<file path="src/rtl/param_fifo_pkg.sv">
// Shared constants and sizing helpers for the parameterised synchronous FIFO.
package param_fifo_pkg;

   localparam int unsigned DEFAULT_WIDTH = 32;
   localparam int unsigned DEFAULT_DEPTH = 8;

   // Occupancy needs one extra bit so that DEPTH itself is representable.
   function automatic int unsigned count_width(input int unsigned depth);
      return $clog2(depth) + 1;
   endfunction

endpackage

</file>
<file path="src/rtl/param_fifo_mem.sv">
// Storage array for param_fifo: one synchronous write port, one asynchronous read port.
module param_fifo_mem #(
   parameter int unsigned WIDTH = 32,
   parameter int unsigned DEPTH = 8
) (
   input  logic                       clk,
   input  logic                       we,
   input  logic [$clog2(DEPTH)-1:0]   waddr,
   input  logic [WIDTH-1:0]           wdata,
   input  logic [$clog2(DEPTH)-1:0]   raddr,
   output logic [WIDTH-1:0]           rdata
);

   logic [WIDTH-1:0] mem [DEPTH];

   always_ff @(posedge clk) begin
      if (we) begin
         mem[waddr] <= wdata;
      end
   end

   assign rdata = mem[raddr];

endmodule

</file>
<file path="src/rtl/param_fifo.sv">
// Synchronous FIFO with dedicated occupancy counter, sticky error flags and
// selectable registered-read or first-word-fall-through output.
module param_fifo
   import param_fifo_pkg::*;
#(
   parameter int unsigned WIDTH    = DEFAULT_WIDTH,
   parameter int unsigned DEPTH    = DEFAULT_DEPTH,
   parameter int unsigned AF_LEVEL = DEPTH - 2,
   parameter int unsigned AE_LEVEL = 2,
   parameter int unsigned FWFT     = 0
) (
   input  logic                          Clk,
   input  logic                          Rst,
   input  logic                          EN,
   input  logic                          WR,
   input  logic                          RD,
   input  logic [WIDTH-1:0]              dataIn,
   output logic [WIDTH-1:0]              dataOut,
   output logic                          EMPTY,
   output logic                          FULL,
   output logic                          ALMOST_EMPTY,
   output logic                          ALMOST_FULL,
   output logic [count_width(DEPTH)-1:0] Count,
   output logic                          OVERFLOW,
   output logic                          UNDERFLOW
);

   localparam int unsigned AW = $clog2(DEPTH);
   localparam int unsigned CW = count_width(DEPTH);

   // Reject illegal parameterisations at elaboration time.
   if (DEPTH < 2 || (DEPTH & (DEPTH - 1)) != 0) begin : g_bad_depth
      $error("param_fifo: DEPTH must be a power of 2 and at least 2");
   end
   if (AF_LEVEL > DEPTH) begin : g_bad_af
      $error("param_fifo: AF_LEVEL must not exceed DEPTH");
   end
   if (WIDTH < 1) begin : g_bad_width
      $error("param_fifo: WIDTH must be at least 1");
   end

   logic [AW-1:0]    rptr;
   logic [AW-1:0]    wptr;
   logic [AW-1:0]    rptr_next;
   logic [AW-1:0]    raddr;
   logic [CW-1:0]    count_next;
   logic [WIDTH-1:0] rdata;
   logic             rd_ok;
   logic             wr_ok;
   logic             head_is_new;

   assign EMPTY        = (Count == '0);
   assign FULL         = (Count == CW'(DEPTH));
   assign ALMOST_FULL  = (32'(Count) >= AF_LEVEL);
   assign ALMOST_EMPTY = (32'(Count) <= AE_LEVEL);

   // Acceptance, next pointers and next occupancy for the current request.
   always_comb begin
      rd_ok       = RD && !EMPTY;
      wr_ok       = WR && (!FULL || rd_ok);
      rptr_next   = rd_ok ? rptr + AW'(1) : rptr;
      count_next  = Count;
      if (wr_ok && !rd_ok) begin
         count_next = Count + CW'(1);
      end else if (rd_ok && !wr_ok) begin
         count_next = Count - CW'(1);
      end
      // The word being written becomes the head when nothing older remains.
      head_is_new = wr_ok && (Count == CW'(rd_ok));
   end

   // FWFT looks ahead to the post-pop head; registered mode reads the current head.
   assign raddr = (FWFT != 0) ? rptr_next : rptr;

   param_fifo_mem #(
      .WIDTH (WIDTH),
      .DEPTH (DEPTH)
   ) u_mem (
      .clk   (Clk),
      .we    (EN && !Rst && wr_ok),
      .waddr (wptr),
      .wdata (dataIn),
      .raddr (raddr),
      .rdata (rdata)
   );

   always_ff @(posedge Clk) begin
      if (Rst) begin
         rptr      <= '0;
         wptr      <= '0;
         Count     <= '0;
         dataOut   <= '0;
         OVERFLOW  <= 1'b0;
         UNDERFLOW <= 1'b0;
      end else if (EN) begin
         if (wr_ok) begin
            wptr <= wptr + AW'(1);
         end
         rptr  <= rptr_next;
         Count <= count_next;
         if (WR && !wr_ok) begin
            OVERFLOW <= 1'b1;
         end
         if (RD && !rd_ok) begin
            UNDERFLOW <= 1'b1;
         end
         if (FWFT == 0) begin
            if (rd_ok) begin
               dataOut <= rdata;
            end
         end else if (count_next != '0) begin
            dataOut <= head_is_new ? dataIn : rdata;
         end
      end
   end

endmodule

</file>
<file path="config.mk">
export PLATFORM = ihp-sg13g2
export DESIGN_NAME = param_fifo
export DESIGN_NICKNAME = d
export VERILOG_FILES = /design/src/rtl/param_fifo_pkg.sv /design/src/rtl/param_fifo_mem.sv /design/src/rtl/param_fifo.sv
export SDC_FILE = /design/constraint.sdc
export NUM_CORES = 1
export LEC_CHECK = 0
export ABC_AREA = 1
export BUFFER_PORTS_ARGS = -buffer_cell sg13g2_buf_2
export CAP_MARGIN = 0
export CORE_ASPECT_RATIO = 0.7
export CORE_UTILIZATION = 54
export CTS_BUF_LIST = sg13g2_buf_16
export CTS_CLUSTER_SIZE = 8
export DETAILED_ROUTE_END_ITERATION = 10
export GPL_TIMING_DRIVEN = 0
export PLACE_DENSITY = 0.75
export SLEW_MARGIN = 30
export SYNTH_ARGS = -nofsm -noshare
export SYNTH_HDL_FRONTEND = slang
export SYNTH_SLANG_ARGS = --single-unit
</file>
<file path="constraint.sdc">
create_clock -name Clk -period 3.96 [get_ports Clk]
set_clock_uncertainty 0.1 [all_clocks]
set_input_delay 0.396 -clock Clk [delete_from_list [all_inputs] [get_ports Clk]]
set_output_delay 0.396 -clock Clk [all_outputs]
set_load 0.005 [all_outputs]
</file>
<file path="ihp-sg13g2_excerpts/config.mk">
# From ihp-sg13g2/config.mk (excerpt)
# The design's config.mk overrides what is set with ?=.
export DONT_USE_CELLS += \
sg13g2_lgcp_1 \
sg13g2_sighold \
sg13g2_slgcp_1 \
sg13g2_dfrbp_2
export IO_PLACER_V ?= Metal2
export IO_PLACER_H ?= Metal3
export CORE_MARGIN ?= 17.5
export PLACE_DENSITY ?= 0.65
export MIN_ROUTING_LAYER    ?= Metal2
export MAX_ROUTING_LAYER    ?= Metal5
</file>
<file path="ihp-sg13g2_excerpts/tech.lef">
# From ihp-sg13g2/lef/sg13g2_tech.lef (excerpt)
LAYER Metal2
  TYPE ROUTING ;
  DIRECTION VERTICAL ;
  PITCH 0.48 ;
  WIDTH 0.20 ;
END Metal2
LAYER Metal3
  TYPE ROUTING ;
  DIRECTION HORIZONTAL ;
  PITCH 0.42 ;
  WIDTH 0.20 ;
END Metal3
LAYER Metal4
  TYPE ROUTING ;
  DIRECTION VERTICAL ;
  PITCH 0.48 ;
  WIDTH 0.20 ;
END Metal4
LAYER Metal5
  TYPE ROUTING ;
  DIRECTION HORIZONTAL ;
  PITCH 0.42 ;
  WIDTH 0.20 ;
END Metal5
# From ihp-sg13g2/lef/sg13g2_stdcell.lef (excerpt)
SITE CoreSite
  CLASS CORE ;
  SIZE 0.48 BY 3.78 ;
END CoreSite
</file>
<file path="ihp-sg13g2_excerpts/setRC.tcl">
# From ihp-sg13g2/setRC.tcl (excerpt)
# kohm/um and pF/um, for estimates until the routed wires are extracted.
set_layer_rc -layer Metal2 -resistance 2.53519E-03 -capacitance 1.69121E-04
set_layer_rc -layer Metal3 -resistance 1.54329E-03 -capacitance 1.82832E-04
set_layer_rc -layer Metal4 -resistance 6.31424E-04 -capacitance 1.66454E-04
set_layer_rc -layer Metal5 -resistance 6.84051E-04 -capacitance 8.57431E-05
set_wire_rc -signal -resistance 2.07259E-03 -capacitance 1.73072E-04
set_wire_rc -clock -resistance 2.48603E-03 -capacitance 1.44812E-04
</file>
<file path="ihp-sg13g2_excerpts/cells.lib">
/* An excerpt, not the whole library; the values are those that the flow read. It holds, for a
   selection of cell families, the type with the most instances after synthesis (run 1). It also
   covers part of the worst setup path after synthesis (run 1). Delay tables are given for some arcs
   of that path. Everything else is left out. */
/* ihp-sg13g2/lib/sg13g2_stdcell_typ_1p20V_25C.lib */
library (sg13g2_stdcell_typ_1p20V_25C) {
  delay_model : table_lookup;
  capacitive_load_unit (1,pf);
  leakage_power_unit : "1pW";
  time_unit : "1ns";
  voltage_unit : "1V";
  nom_temperature : 25;
  nom_voltage : 1.2;
  operating_conditions (sg13g2_stdcell_typ_1p20V_25C) {
    process : 1;
    temperature : 25;
    voltage : 1.2;
  }
  lu_table_template (TIMING_DELAY_7x7ds1) {
    variable_1 : input_net_transition;
    variable_2 : total_output_net_capacitance;
  }
  cell (sg13g2_a21oi_1) {
    area : 9.072;
    cell_leakage_power : 114.477;
    pin (Y) {
      direction : "output";
      function : "!((A1*A2)+B1)";
    }
    pin (A1) {
      direction : "input";
      capacitance : 0.00301392;
    }
    pin (A2) {
      direction : "input";
      capacitance : 0.00304949;
    }
    pin (B1) {
      direction : "input";
      capacitance : 0.00287829;
    }
  }
  cell (sg13g2_buf_16) {
    area : 45.36;
    pin (X) {
      direction : "output";
      function : "A";
      timing () {
        related_pin : "A";
        timing_sense : positive_unate;
        timing_type : combinational;
        cell_fall (TIMING_DELAY_7x7ds1) {
          index_1 ("0.0186, 0.0966, 0.174, 0.3294, 0.6408, 1.263, 2.5074");
          index_2 ("0.001, 0.3744, 0.624, 1.0368, 1.728, 2.88, 4.8");
          values ( \
            "0.0631229, 0.12956, 0.165312, 0.223308, 0.320019, 0.480939, 0.749005", \
            "0.100157, 0.167888, 0.203552, 0.261638, 0.358405, 0.519348, 0.78702", \
            "0.124746, 0.194519, 0.230303, 0.288416, 0.385101, 0.546034, 0.813954", \
            "0.160312, 0.234926, 0.270804, 0.328902, 0.425571, 0.586231, 0.854067", \
            "0.208986, 0.292811, 0.329244, 0.386726, 0.482565, 0.643289, 0.910704", \
            "0.26891, 0.367907, 0.406347, 0.464199, 0.560185, 0.719694, 0.985989", \
            "0.346639, 0.465055, 0.50836, 0.569306, 0.66554, 0.826143, 1.0922" \
          );
        }
      }
    }
    pin (A) {
      direction : "input";
      capacitance : 0.0170499;
    }
  }
  cell (sg13g2_dfrbpq_1) {
    area : 48.9888;
    cell_leakage_power : 510.516;
    pin (Q) {
      direction : "output";
      function : "IQ";
    }
    pin (CLK) {
      direction : "input";
      capacitance : 0.00276968;
    }
    pin (D) {
      direction : "input";
      capacitance : 0.00141962;
    }
    pin (RESET_B) {
      direction : "input";
      capacitance : 0.00508666;
    }
    ff (IQ,IQN) {
      clear : "RESET_B'";
      clocked_on : "CLK";
      next_state : "D";
    }
  }
  cell (sg13g2_inv_1) {
    area : 5.4432;
    cell_leakage_power : 63.0032;
    pin (Y) {
      direction : "output";
      function : "!(A)";
    }
    pin (A) {
      direction : "input";
      capacitance : 0.00286745;
    }
  }
  cell (sg13g2_inv_2) {
    area : 7.2576;
    pin (Y) {
      direction : "output";
      function : "!(A)";
      timing () {
        related_pin : "A";
        timing_sense : negative_unate;
        timing_type : combinational;
        cell_fall (TIMING_DELAY_7x7ds1) {
          index_1 ("0.0186, 0.0966, 0.174, 0.3294, 0.6408, 1.263, 2.5074");
          index_2 ("0.001, 0.0468, 0.078, 0.1296, 0.216, 0.36, 0.6");
          values ( \
            "0.0173028, 0.0716669, 0.106156, 0.163123, 0.258475, 0.417396, 0.68226", \
            "0.0342181, 0.117249, 0.15504, 0.213225, 0.308645, 0.46743, 0.732307", \
            "0.0429622, 0.15119, 0.195612, 0.259395, 0.357625, 0.516723, 0.781222", \
            "0.0539328, 0.201876, 0.259013, 0.336465, 0.4471, 0.613105, 0.878538", \
            "0.0687964, 0.27678, 0.354385, 0.456963, 0.594909, 0.787725, 1.07158", \
            "0.0883517, 0.380479, 0.491683, 0.632519, 0.819937, 1.06572, 1.40555", \
            "0.113438, 0.515765, 0.676644, 0.88139, 1.14059, 1.48104, 1.92428" \
          );
        }
      }
    }
    pin (A) {
      direction : "input";
      capacitance : 0.00567488;
    }
  }
  cell (sg13g2_nand2_1) {
    area : 7.2576;
    cell_leakage_power : 81.2456;
    pin (Y) {
      direction : "output";
      function : "!(A*B)";
    }
    pin (A) {
      direction : "input";
      capacitance : 0.00288593;
    }
    pin (B) {
      direction : "input";
      capacitance : 0.00297812;
    }
  }
  cell (sg13g2_nand3_1) {
    area : 9.072;
    pin (Y) {
      direction : "output";
      function : "!(A*B*C)";
      timing () {
        related_pin : "C";
        timing_sense : negative_unate;
        timing_type : combinational;
        cell_rise (TIMING_DELAY_7x7ds1) {
          index_1 ("0.0186, 0.0966, 0.174, 0.3294, 0.6408, 1.263, 2.5074");
          index_2 ("0.001, 0.0234, 0.039, 0.0648, 0.108, 0.18, 0.3");
          values ( \
            "0.0313866, 0.0958941, 0.139441, 0.211636, 0.330721, 0.53022, 0.861751", \
            "0.0617536, 0.139592, 0.184045, 0.255866, 0.375537, 0.575159, 0.906614", \
            "0.0792797, 0.175198, 0.224006, 0.298042, 0.417999, 0.617091, 0.948859", \
            "0.102656, 0.231595, 0.291776, 0.376799, 0.503878, 0.705288, 1.03718", \
            "0.132787, 0.314283, 0.394878, 0.504831, 0.656829, 0.876483, 1.21634", \
            "0.167397, 0.421963, 0.536974, 0.685804, 0.887002, 1.15827, 1.54223", \
            "0.202573, 0.555001, 0.719473, 0.935239, 1.21367, 1.58174, 2.07117" \
          );
        }
      }
    }
    pin (A) {
      direction : "input";
      capacitance : 0.00287977;
    }
    pin (B) {
      direction : "input";
      capacitance : 0.00300949;
    }
    pin (C) {
      direction : "input";
      capacitance : 0.00297917;
    }
  }
  cell (sg13g2_o21ai_1) {
    area : 9.072;
    cell_leakage_power : 126.64;
    pin (Y) {
      direction : "output";
      function : "!((A1+A2)*B1)";
    }
    pin (A1) {
      direction : "input";
      capacitance : 0.00337155;
    }
    pin (A2) {
      direction : "input";
      capacitance : 0.0033406;
    }
    pin (B1) {
      direction : "input";
      capacitance : 0.00320963;
    }
  }
}
</file>
---- Yosys cells after proc, flatten, opt, wreduce, memory -nomap -nowiden ----
Memories as Yosys holds them, arrays and structs flattened. A register that Yosys moved wholly into a read port is not among the register bits.
Cells that the tools add are included.
word-level totals
  flip-flop bits (word level) ............. 12
  RAM bits ................................ 256
  bits of input ports ..................... 37
  output and inout port bits .............. 42
  word-level logic and storage cells ...... 38
  memories ................................ 1
memory list
  memory     depth  bits a word  read ports  clocked after memory_dff  wr ports  line                  RTL
  u_mem.mem  8      32           1           1                         1         param_fifo_mem.sv:14  logic [WIDTH-1:0] mem [DEPTH];
operators by class
  $add $sub $neg .......................... 4
  order comparisons ....................... 2
  equality and inequality tests ........... 1
  mux-type cells .......................... 4
  reduce and logical (&&, ||, !) cells .... 21
operator list
  operator                                                           count
  AND reduction 2 bit                                                5
  logical AND 1 bit                                                  8
  2-to-1 mux 4 bit                                                   2
  adder 3 x 1 -> 3 bit, second input constant                        2
  logical NOT 1 bit                                                  5
  adder 4 x 1 -> 4 bit, second input constant                        1
  == test 4 bit, second input constant                               1
  greater-or-equal comparator 4 x 3 -> 1 bit, second input constant  1
  less-or-equal comparator 4 x 2 -> 1 bit, second input constant     1
  logical NOT 4 bit                                                  1
  subtractor 4 x 1 -> 4 bit, second input constant                   1
  2-to-1 mux 1 bit                                                   2
  nonzero test 2 bit                                                 1
  logical OR 1 bit                                                   1

---- Depth between registers and ports, before layout ----
Gate-level depths: netlist (run 1).
  depth after elaboration ................. 9
  depth in mapped cells ................... 14

---- Cells and area by module ----
Synthesis (run 1) repeated with hierarchy kept, for this count alone.
second synthesis, totals
  cell total of the unflattened synthesis .. 1890
  area, all modules ....................... 28794.5 um^2
by module, submodules not included
  module          times used  cells an instance  area each (um^2)  sequential area each (um^2)
  param_fifo_mem  1           1660               25129.4           12541.1
  param_fifo      1           230                3665.1            2155.5

---- Worst setup path before layout (run 1) ----
No wires, ideal clock.
  path type ............................... input -> register
  start ................................... in RD
  end ..................................... mem u_mem.mem[2][10]
  setup time .............................. 0.127 ns
  arrival time ............................ 1.220 ns
  required time ........................... 3.733 ns
  slack ................................... 2.513 ns
  stages on the path ...................... 12
  path buffers ............................ 2
  cell sequence ........................... inv_1 nand3_1 nand2_2 nor2_2 nand2_2 nor2_2 inv_2 nor2_2 nand2_2 buf_8 buf_16 o21ai_1
on the way
  word-level cells in the longest chain between the ends .. 6
ends and longest elaborated chain
  what                                    line                  RTL
  from (decl)                             param_fifo.sv:16      input logic RD,
  logical AND 1 bit                       param_fifo.sv:59      rd_ok = RD && !EMPTY;
  logical OR 1 bit                        param_fifo.sv:60      wr_ok = WR && (!FULL || rd_ok);
  logical AND 1 bit                       param_fifo.sv:60
  logical AND 1 bit                       param_fifo.sv:80      .we (EN && !Rst && wr_ok),
  2-to-1 mux 1 bit                        param_fifo_mem.sv:17  if (we) begin
  2-to-1 mux 1 bit (implied by the code)  param_fifo_mem.sv:18  mem[waddr] <= wdata;
  to (decl)                               param_fifo_mem.sv:14
Every way passes these cells.

---- Worst setup path after layout (run 1) ----
  start ................................... reg Count[3]
  end ..................................... mem u_mem.mem[2][11]
on the way
  word-level cells in the longest chain between the ends .. 8
  elaborated cells on any way between the ends .. 10
  those cells by class .................... 1 x eq/ne; 2 x mux; 7 x reduce/logical
ends and longest elaborated chain
  what                                      line                  RTL
  from (decl)                               param_fifo.sv:23      output logic [count_width(DEPTH)-1:0] Count,
  from (signal assigned)                    param_fifo.sv:100     Count <= count_next;
  logical NOT 4 bit                         param_fifo.sv:52      assign EMPTY = (Count == '0);
  logical NOT 1 bit                         param_fifo.sv:59
  logical AND 1 bit                         param_fifo.sv:59
  logical OR 1 bit *                        param_fifo.sv:60
  logical AND 1 bit *                       param_fifo.sv:60
  logical AND 1 bit *                       param_fifo.sv:80
  2-to-1 mux 1 bit *                        param_fifo_mem.sv:17
  2-to-1 mux 1 bit (implied by the code) *  param_fifo_mem.sv:18
Mark *: on every way between the ends. The rest lies on a longest branch, timed or not.

---- Use of the excerpt's cells after synthesis (run 1) ----
instances and area
  library cell                   count  total area (um^2)
  dfrbpq_1                       300    14696.6
  nand2_1                        283    2053.9
  o21ai_1                        255    2313.4
  nand3_1                        141    1279.2
  a21oi_1                        110    997.9
  inv_1                          57     310.3
  buf_16                         6      272.2
  inv_2                          1      7.3
  types not in the excerpt (21)  345    3448.5
  all cells                      1498   25379.1

---- Cell delays on the worst setup path before layout (run 1) ----
No wires, ideal clock.
launch
  path type ............................... input -> register
  arrival at the input port ............... 0.3960 ns
arc by arc
  library cell  arc    edges       slew at the input (ns)  fanout  load (pF)  arc delay (ns)  output arrival (ns)
  inv_1         A->Y   rise->fall  0.0000                  2       0.0058     0.0250          0.4210
  nand3_1       C->Y   fall->rise  0.0207                  2       0.0088     0.0548          0.4758
  nand2_2       A->Y   rise->fall  0.0560                  2       0.0110     0.0619          0.5376
  nor2_2        B->Y   fall->rise  0.0508                  5       0.0184     0.0967          0.6343
  nand2_2       A->Y   rise->fall  0.0963                  4       0.0191     0.0965          0.7309
  nor2_2        B->Y   fall->rise  0.0790                  1       0.0058     0.0637          0.7946
  inv_2         A->Y   rise->fall  0.0527                  2       0.0086     0.0358          0.8303
  nor2_2        B->Y   fall->rise  0.0251                  2       0.0114     0.0649          0.8952
  nand2_2       A->Y   rise->fall  0.0671                  1       0.0084     0.0592          0.9544
  buf_8         A->X   fall->fall  0.0458                  10      0.1120     0.1153          1.0697
  buf_16        A->X   fall->fall  0.0573                  10      0.0315     0.0870          1.1566
  o21ai_1       A2->Y  fall->rise  0.0232                  1       0.0014     0.0631          1.2197
end of the path
  arrival time ............................ 1.2197 ns
  required time ........................... 3.7326 ns
  slack ................................... 2.5128 ns

==> results of run 1 <==
-- worst max path at each step --
stage / start / endpoint / slack (ps) / cells after the start
final: Count[3] / u_mem.mem[2][11] / 1680 / 16
after global routing: Count[3] / u_mem.mem[2][3] / 1590 / 16
after CTS: Count[3] / u_mem.mem[2][11] / 1730 / 16
after global placement: RD / dataOut[24] / 2090 / 7
after floorplan: RD / u_mem.mem[2][10] / 2510 / 12
after detailed placement: RD / u_mem.mem[2][11] / 1580 / 16
-- cell type report --
class                           instances  area share
Tie cell                              300      0.0696
Timing Repair Buffer                  187      0.0479
Sequential cell                       300       0.470
Inverter                               59      0.0107
Clock buffer                           49      0.0711
Clock inverter                          1    0.000348
Multi-Input combinational cell       1026       0.284
Buffer                                112      0.0465
-- where the power goes --
part / switching [mW] / internal, mW
Sequential: 0.136 / 4.62
Clock: 0.927 / 1.80
Combinational: 0.428 / 0.286
Total: 1.49 / 6.70
-- state kept, by name, summed over array words and instances, names as in the netlist --
name,cells
wptr,3
Count,4
UNDERFLOW,1
OVERFLOW,1
u_mem.mem,256
dataOut,32
raddr,3
-- stage by stage --
| stage | cells | setup WS, ps |
|---|---|---|
| 3_3_place_gp | 1875 | 2090 |
| 4_1_cts | 2034 | 1730 |
| 3_5_place_dp | 1984 | 1580 |
| 6_report | 2034 | 1680 |
| 2_1_floorplan | 1797 | 2510 |
| 5_1_grt | 2034 | 1590 |
-- routing by layer --
layer   up-vias  part of all wire  routed length, um
Metal1     6048                 -                  -
Metal2     5828              0.45              30700
Metal3      582              0.48              32300
Metal4       29             0.069               4670
Metal5        -            0.0054                364
-- placed cells by master, fill, tap and decap left out, types with 2 or more instances in the layout --
master,n
xnor2_1,2
buf_4,36
tiehi,300
nand3_1,141
a221oi_1,12
a21oi_1,110
nor2_2,7
nand2_1,283
nor2_1,55
buf_8,8
nand2b_1,105
inv_1,57
nor2b_1,3
o21ai_1,255
dfrbpq_1,300
nand2_2,24
buf_2,90
buf_16,55
nor3_1,3
nand4_1,3
buf_1,159
a22oi_1,18
-- cells by family after synthesis --
group,after synthesis,synth area share
AO/OA/AOI/OAI,397,0.146
buffers and inverters,171,0.0706
XOR/XNOR,2,0.00114
AND/OR/NAND/NOR,627,0.203
other,1,0.000286
flip-flops,300,0.579
-- worst max-delay path, stage by stage, from the launching register on --
cell and delay [ps]:
dfrbpq_1 250, inv_8 50, nor2_2 50, nand3_1 120, nand2_2 70, nor2_2 70
nand2_2 70, nor2_2 50, inv_2 40, nor2_2 40, nand2_2 40, buf_8 70
buf_1 460, buf_16 200, buf_1 310, nand2_2 90, o21ai_1 60
==> results.json, run 1 <==
{
  "cp.arrival_ps": 2310,
  "syn2layout_area_growth_pct": 23.3,
  "seq_area_um2": 14700,
  "layout.cell_area.non_filler_um2": 31300,
  "grtUsagemetal2": 0.303,
  "crit_required_ps": 3990,
  "die_h_um": 216,
  "slew_viol_final": 0,
  "slew_headroom": 0.763,
  "cts_buffers": 47,
  "drv_fanout": 0,
  "num_rows": 47,
  "final_hold_viol_count": 0,
  "fin_crit_ps": 2280,
  "clk_latency_ps": 270,
  "irDropWorstVdd_mv": 13.1,
  "synth_top_cell_by_area": "dfrbpq_1",
  "cts_setup_buffers": 0,
  "layout-drive-gt1-share": 0.111,
  "syn-cell-area_um2": 25400,
  "die_area_um2": 63600,
  "ant_nets": 0,
  "grtUsagemetal4": 0.00963,
  "cts.sinks": 300,
  "power_density_nw_per_um2": 262,
  "drc": 0,
  "busiest_layer": "Metal2",
  "report.power.total_mw": 8.20,
  "grt_use_total": 0.138,
  "ctsResizeCount": 0,
  "path_max_fanout": 8,
  "vias": 12487,
  "nFillCells": 2268,
  "hold_start": "u_mem.mem[1][28]",
  "whs_path_depth": 2,
  "dr.first_iter.drc_count": 947,
  "initial_core_util": 0.552,
  "wl_per_cell_um": 33.4,
  "metal3_usage": 0.243,
  "synthFlopType": "dfrbpq_1",
  "cts_tree": "built",
  "clkTransAtPathRegs_ps": 20,
  "grt_max_degree": 9,
  "r2r.worst_path.cells": 16,
  "r2r_end": "u_mem.mem[2][11]",
  "gp_congestion": 0.470,
  "yosysTopAreaCellShare": 0.579,
  "routed_wl_mm": 68.0,
  "cap_violations": 0,
  "tns_ps": 0,
  "grt.overflow.total": 0,
  "tapCellCount": 0,
  "dpl.hpwl_mm": 51.6,
  "routed_via_density": 6.14,
  "multi_input_area_um2": 8890,
  "ctsLongestPathBuffers": 3,
  "max_slew.worst_pin.slew_ps": 593,
  "reg2reg_slack_ps": 1680,
  "ctsHoldBuffers": 0,
  "post-synth-top-count-cell": "dfrbpq_1",
  "status": "complete, no violations",
  "min_period_over_period": 0.575,
  "io_pins": 79,
  "cp-end-kind": "flip-flop",
  "rsz0062_at_grt": "false",
  "antenna_found_initial": 0,
  "fmax_ghz": 0.439,
  "io_buffer_count": 78,
  "syn_area_per_cell_um2": 16.9,
  "holdWs_ps": 186,
  "ys_top_cells_by_count": "dfrbpq_1 (300), nand2_1 (283), o21ai_1 (255)",
  "synth_cell_types": 29,
  "crit_type": "reg -> reg",
  "htree_levels": 3,
  "synthCells": 1498,
  "ys_seq_area_frac": 0.579,
  "drt-pass1-iter-count": 4,
  "fin_nets": 2070,
  "final_util": 0.681,
  "placed_area_um2": 29000,
  "ys_ff_latch": 300,
  "synth_area_leaders": "dfrbpq_1 (58%), o21ai_1 (9.1%), nand2_1 (8.1%), nand3_1 (5.0%), a21oi_1 (3.9%)",
  "fp.dieW_um": 294,
  "regToRegStartpoint": "Count[3]",
  "grt_pass1_wl_mm": 98.9,
  "diodes": 0,
  "worstHoldEndpoint": "u_mem.mem[1][28]",
  "hold_path.class": "reg -> reg",
  "ys.warnings.count": 1,
  "cts_root_buf": "buf_16",
  "finalSetupViolCount": 0,
  "start_kind": "flip-flop",
  "leakage_nw": 1100,
  "core_area_um2": 46000,
  "grt_pass1_vias": 12373
}
(Power assumes the default switching activity.)
==> run 2: changes to the inputs <==
==> constraint.sdc (replaced) <==
create_clock -name Clk -period 2.1 [get_ports Clk]
set_clock_uncertainty 0.1 [all_clocks]
set_input_delay 0.21 -clock Clk [delete_from_list [all_inputs] [get_ports Clk]]
set_output_delay 0.21 -clock Clk [all_outputs]
set_load 0.005 [all_outputs]
==> results.json, run 2 (synthesis gave the netlist of run 1 again) <==
{
  "regMostFlops": "u_mem.mem",
  "ant_nets": 0,
  "routed_via_density": 6.13,
  "tapCellCount": 0,
  "drv_fanout": 0,
  "fmax_ghz": 0.489,
  "dpl.hpwl_mm": 51.6,
  "core_area_um2": 46000,
  "cts_tree": "built",
  "io_buffer_count": 78,
  "rsz0062_at_grt": "false",
  "wl_per_cell_um": 33.4,
  "grt_pass1_wl_mm": 98.9,
  "cpLargestDelayFamily": "buffers and inverters",
  "drc": 0,
  "cts_buffers": 47,
  "path_cells": "inv_1 > buf_1 > buf_1 > buf_1 > buf_1 > nand3_1 > nand3_1 > nand3_1 > a21oi_1",
  "holdWs_ps": 52.3,
  "ctsLongestPathBuffers": 3,
  "start_kind": "flip-flop",
  "metal2_length_mm": 30.5,
  "report.power.total_mw": 15.5,
  "largestRegisters": "u_mem.mem: 256 flops, dataOut: 32 flops, Count: 4 flops",
  "slew_headroom": 0.839,
  "largest_reg_flops": 256,
  "diodes": 0,
  "antenna_found_initial": 0,
  "initial_core_util": 0.552,
  "cts_root_buf": "buf_16",
  "wl_metal4_mm": 4.73,
  "hold_path.class": "in -> reg",
  "tns_ps": 0,
  "r2r.worst_path.cells": 9,
  "r2r_end": "dataOut[25]",
  "syn2layout_area_growth_pct": 23.4,
  "htree_levels": 3,
  "final_hold_viol_count": 0,
  "cp-endpoint": "dataOut[25]",
  "regToRegStartpoint": "raddr[1]",
  "ctsHoldBuffers": 0,
  "vias": 12460,
  "num_rows": 47,
  "path_max_fanout": 8,
  "fin_crit_ps": 2050,
  "crit_required_ps": 2140,
  "critPathMaxStageDelay_ps": 340,
  "cpMostUsedCell": "buf_1",
  "cts.sinks": 300,
  "setup_ws_ps": 53.8,
  "slowest_stage": "buf_1",
  "grt.overflow.total": 0,
  "cp.arrival_ps": 2080,
  "grt_use_total": 0.138,
  "crit_cells": 9,
  "cap_violations": 0,
  "finalSetupViolCount": 0,
  "die_h_um": 216,
  "status": "complete, no violations",
  "power_density_nw_per_um2": 494,
  "grt_max_degree": 9,
  "crit_type": "reg -> reg",
  "place_ws_ps": -111,
  "slew_viol_final": 0,
  "layout.cells.most_common_list": "dfrbpq_1 (300), tiehi (300), nand2_1 (283), o21ai_1 (255), nand3_1 (141)",
  "gp_congestion": 0.470,
  "clk_latency_ps": 270,
  "min_period_over_period": 0.974,
  "clkTransAtPathRegs_ps": 20,
  "die_area_um2": 63600,
  "fp.dieW_um": 294,
  "max_slew.worst_pin.slew_ps": 405,
  "irDropWorstVdd_mv": 24.8,
  "cp_num_buf_inv": 5,
  "layout-drive-gt1-share": 0.120,
  "reg2reg_slack_ps": 50,
  "fin_nets": 2070,
  "cp-end-kind": "flip-flop",
  "route.metal3.wl_mm": 32.4,
  "whs_path_depth": 3,
  "io_pins": 79,
  "dr.first_iter.drc_count": 894,
  "drt-pass1-iter-count": 5,
  "critPathLaunch": "raddr[1]",
  "grt_pass1_vias": 12371,
  "routed_wl_mm": 68.0,
  "leakage_nw": 1090
}
## run 2: worst min path at each step
stage	slack (ps)	end	start
after floorplan	170	u_mem.mem[4][10]	u_mem.mem[4][10]
after global placement	170	u_mem.mem[1][11]	u_mem.mem[1][11]
after detailed placement	180	u_mem.mem[0][3]	u_mem.mem[0][3]
after CTS	30	UNDERFLOW	RD
after global routing	30	UNDERFLOW	RD
final	50	UNDERFLOW	RD
## run 2: where the power goes
part / switching, mW / internal, mW
Clock: 1.75 / 3.40
Sequential: 0.255 / 8.71
Combinational: 0.807 / 0.541
## run 2: routing by layer
metal,global-route usage,vias up,part of all wire
Metal1,-,6043,-
Metal2,0.304,5824,0.45
Metal3,0.242,566,0.48
Metal4,0.00963,27,0.070
Metal5,0.00130,-,0.0049
## run 2: per-stage QoR
step	utilization	area, um2	std cells
6_report	0.681	31300	2034
4_1_cts	0.681	31300	2034
5_1_grt	0.681	31300	2034
2_1_floorplan	-	27500	1797
3_3_place_gp	0.615	28300	1875
3_5_place_dp	0.632	29000	1984
## run 2: cell type report
| class | count | area [um2] |
|---|---|---|
| timing repair buffer | 187 | 1540 |
| multi-input combinational | 1026 | 8890 |
| clock inverter | 1 | 10.9 |
| inverter | 59 | 336 |
| buffer | 112 | 1460 |
| clock buffer | 49 | 2220 |
| tie | 300 | 2180 |
| sequential | 300 | 14700 |
| fill | 2271 | 14600 |
## run 2: what timing repair did
item,4_1_cts,5_1_grt
gates cloned,0,0
pin swaps,0,1
setup buffers,0,0
resized for setup,2,18
endpoints found under the setup margin,32,99
## run 2: worst register-to-register path, stage delays in order (launching register included)
cell      delay [ps]
dfrbpq_1         200
inv_1             60
buf_1            110
buf_1            260
buf_1            220
buf_1            340
nand3_1          190
nand3_1           90
nand3_1          240
a21oi_1          110
==> run 3: changes to the inputs <==
--- a/config.mk
+++ b/config.mk
@@ -14,7 +14,7 @@
 export CTS_CLUSTER_SIZE = 8
 export DETAILED_ROUTE_END_ITERATION = 10
 export GPL_TIMING_DRIVEN = 0
-export PLACE_DENSITY = 0.75
+export PLACE_DENSITY = 0.71
 export SLEW_MARGIN = 30
 export SYNTH_ARGS = -nofsm -noshare
 export SYNTH_HDL_FRONTEND = slang
==> results.json, run 3 (synthesis gave the netlist of run 1 again) <==
{
  "antenna_found_initial": 0,
  "ant_nets": 0,
  "rsz0062_at_grt": "false",
  "cpLargestDelayFamily": "buffers and inverters",
  "r2r.worst_path.cells": 11,
  "clkTransAtPathRegs_ps": 20,
  "io_buffer_count": 78,
  "min_period_over_period": 0.972,
  "grt_pass1_wl_mm": 97.9,
  "cts.sinks": 300,
  "cap_violations": 0,
  "die_area_um2": 63600,
  "io_pins": 79,
  "slew_headroom": 0.847,
  "drc": 0,
  "grt_max_degree": 9,
  "crit_required_ps": 2140,
  "critPathLaunch": "raddr[0]",
  "clockPowerShare": 0.334,
  "dr.first_iter.drc_count": 976,
  "regToRegStartpoint": "raddr[0]",
  "max_slew.worst_pin.slew_ps": 384,
  "drv_fanout": 0,
  "wl_per_cell_um": 33.5,
  "holdWs_ps": 39.7,
  "path_max_fanout": 8,
  "cts_root_buf": "buf_16",
  "crit_cells": 11,
  "ctsLongestPathBuffers": 3,
  "regMostFlops": "u_mem.mem",
  "grt.overflow.total": 0,
  "initial_core_util": 0.552,
  "vias": 12414,
  "slew_viol_final": 0,
  "report.power.total_mw": 15.5,
  "tapCellCount": 0,
  "r2r_end": "dataOut[22]",
  "die_h_um": 216,
  "fp.dieW_um": 294,
  "grt_pass1_vias": 12215,
  "gp_congestion": 0.468,
  "dpl.hpwl_mm": 51.7,
  "cts_buffers": 47,
  "irDropWorstVdd_mv": 14.3,
  "core_area_um2": 46000,
  "fin_crit_ps": 2040,
  "p_sw_frac": 0.183,
  "cpMostUsedCell": "buf_1",
  "seq_power_share": 0.579,
  "num_rows": 47,
  "final_hold_viol_count": 0,
  "internal_power_mw": 12.6,
  "power_switching_mw": 2.82,
  "finalSetupViolCount": 0,
  "reg2reg_slack_ps": 60,
  "grt_use_total": 0.138,
  "largestRegisters": "u_mem.mem: 256 flops, dataOut: 32 flops, Count: 4 flops",
  "routed_wl_mm": 68.2,
  "critPathMaxStageDelay_ps": 340,
  "p_comb_frac": 0.087,
  "drt-pass1-iter-count": 5,
  "crit_type": "reg -> reg",
  "cp-endpoint": "dataOut[22]",
  "fin_nets": 2070,
  "leakage_nw": 1100,
  "layout-drive-gt1-share": 0.125,
  "cp.arrival_ps": 2080,
  "start_kind": "flip-flop",
  "diodes": 0,
  "slowest_stage": "buf_1",
  "layout.cells.most_common_list": "dfrbpq_1 (300), tiehi (300), nand2_1 (283), o21ai_1 (255), nand3_1 (141)",
  "clk_latency_ps": 270,
  "htree_levels": 3,
  "cp-end-kind": "flip-flop",
  "routed_via_density": 6.10,
  "hold_path.class": "in -> reg",
  "power_density_nw_per_um2": 494,
  "syn2layout_area_growth_pct": 23.5,
  "path_cells": "buf_2 > nand2_1 > inv_1 > buf_2 > buf_1 > buf_1 > buf_1 > nand2_1 > nand3_1 > nand3_1 > a21oi_1",
  "largest_reg_flops": 256,
  "status": "complete, no violations",
  "fmax_ghz": 0.490,
  "cts_setup_buffers": 0,
  "cts_tree": "built",
  "tns_ps": 0,
  "cp_num_buf_inv": 6
}
## run 3: routing by layer
layer | track usage | vias up | wire (um)
Metal1 | - | 6042 | -
Metal3 | 0.248 | 534 | 33300
Metal4 | 0.00903 | 16 | 4510
Metal2 | 0.298 | 5822 | 30200
Metal5 | 0 | - | 192
## run 3: how the worst min path moves through the flow
stage                        to  slack, ps              from  cells after the start
3_5_place_dp   u_mem.mem[1][13]        180  u_mem.mem[1][13]                      2
6_report              UNDERFLOW         40                RD                      3
3_3_place_gp   u_mem.mem[4][27]        170  u_mem.mem[4][27]                      2
4_1_cts               UNDERFLOW          6                RD                      3
5_1_grt               UNDERFLOW         20                RD                      3
2_1_floorplan  u_mem.mem[4][10]        170  u_mem.mem[4][10]                      2
## run 3: final cells by class
class	count	area, um2
flip-flops and latches	300	14700
fillers	2216	14600
multi-input cells	1026	8890
clock buffers	49	2220
tie cells	300	2180
repair buffers	187	1560
plain buffers	112	1460
inverters	59	336
clock inverters	1	10.9
## run 3: timing repair
action	in CTS	in global routing
setup endpoints to repair	44	152
gates cloned	0	0
pin swaps	0	1
resized for setup	4	26
hold buffers	0	0
endpoints found under the hold margin	0	0
## run 3: tightest hold or removal path, cell delays in order
cell     delay (ps)
buf_2            70
nand3_1          40
a21oi_1          50
## run 3: metrics by stage
step                 util  instances  worst slack, ps  instance area [um2]
finish              0.682       2034             58.3                31300
global route        0.682       2034             7.85                31300
CTS                 0.681       2034             52.0                31300
detailed placement  0.632       1984             -159                29000
global placement    0.615       1875              268                28300
floorplan               -       1797              783                27500
## run 3: power by group through the flow
| stage | registers (mW) | clock network (mW) | logic, mW |
|---|---|---|---|
| after floorplan | 8.94 | 0 | 0.879 |
| after global routing | 9.00 | 5.35 | 1.49 |
| after CTS | 8.95 | 5.15 | 1.30 |
| after detailed placement | 9.01 | 0 | 1.30 |
| final | 8.96 | 5.17 | 1.34 |
| after global placement | 8.98 | 0 | 1.21 |
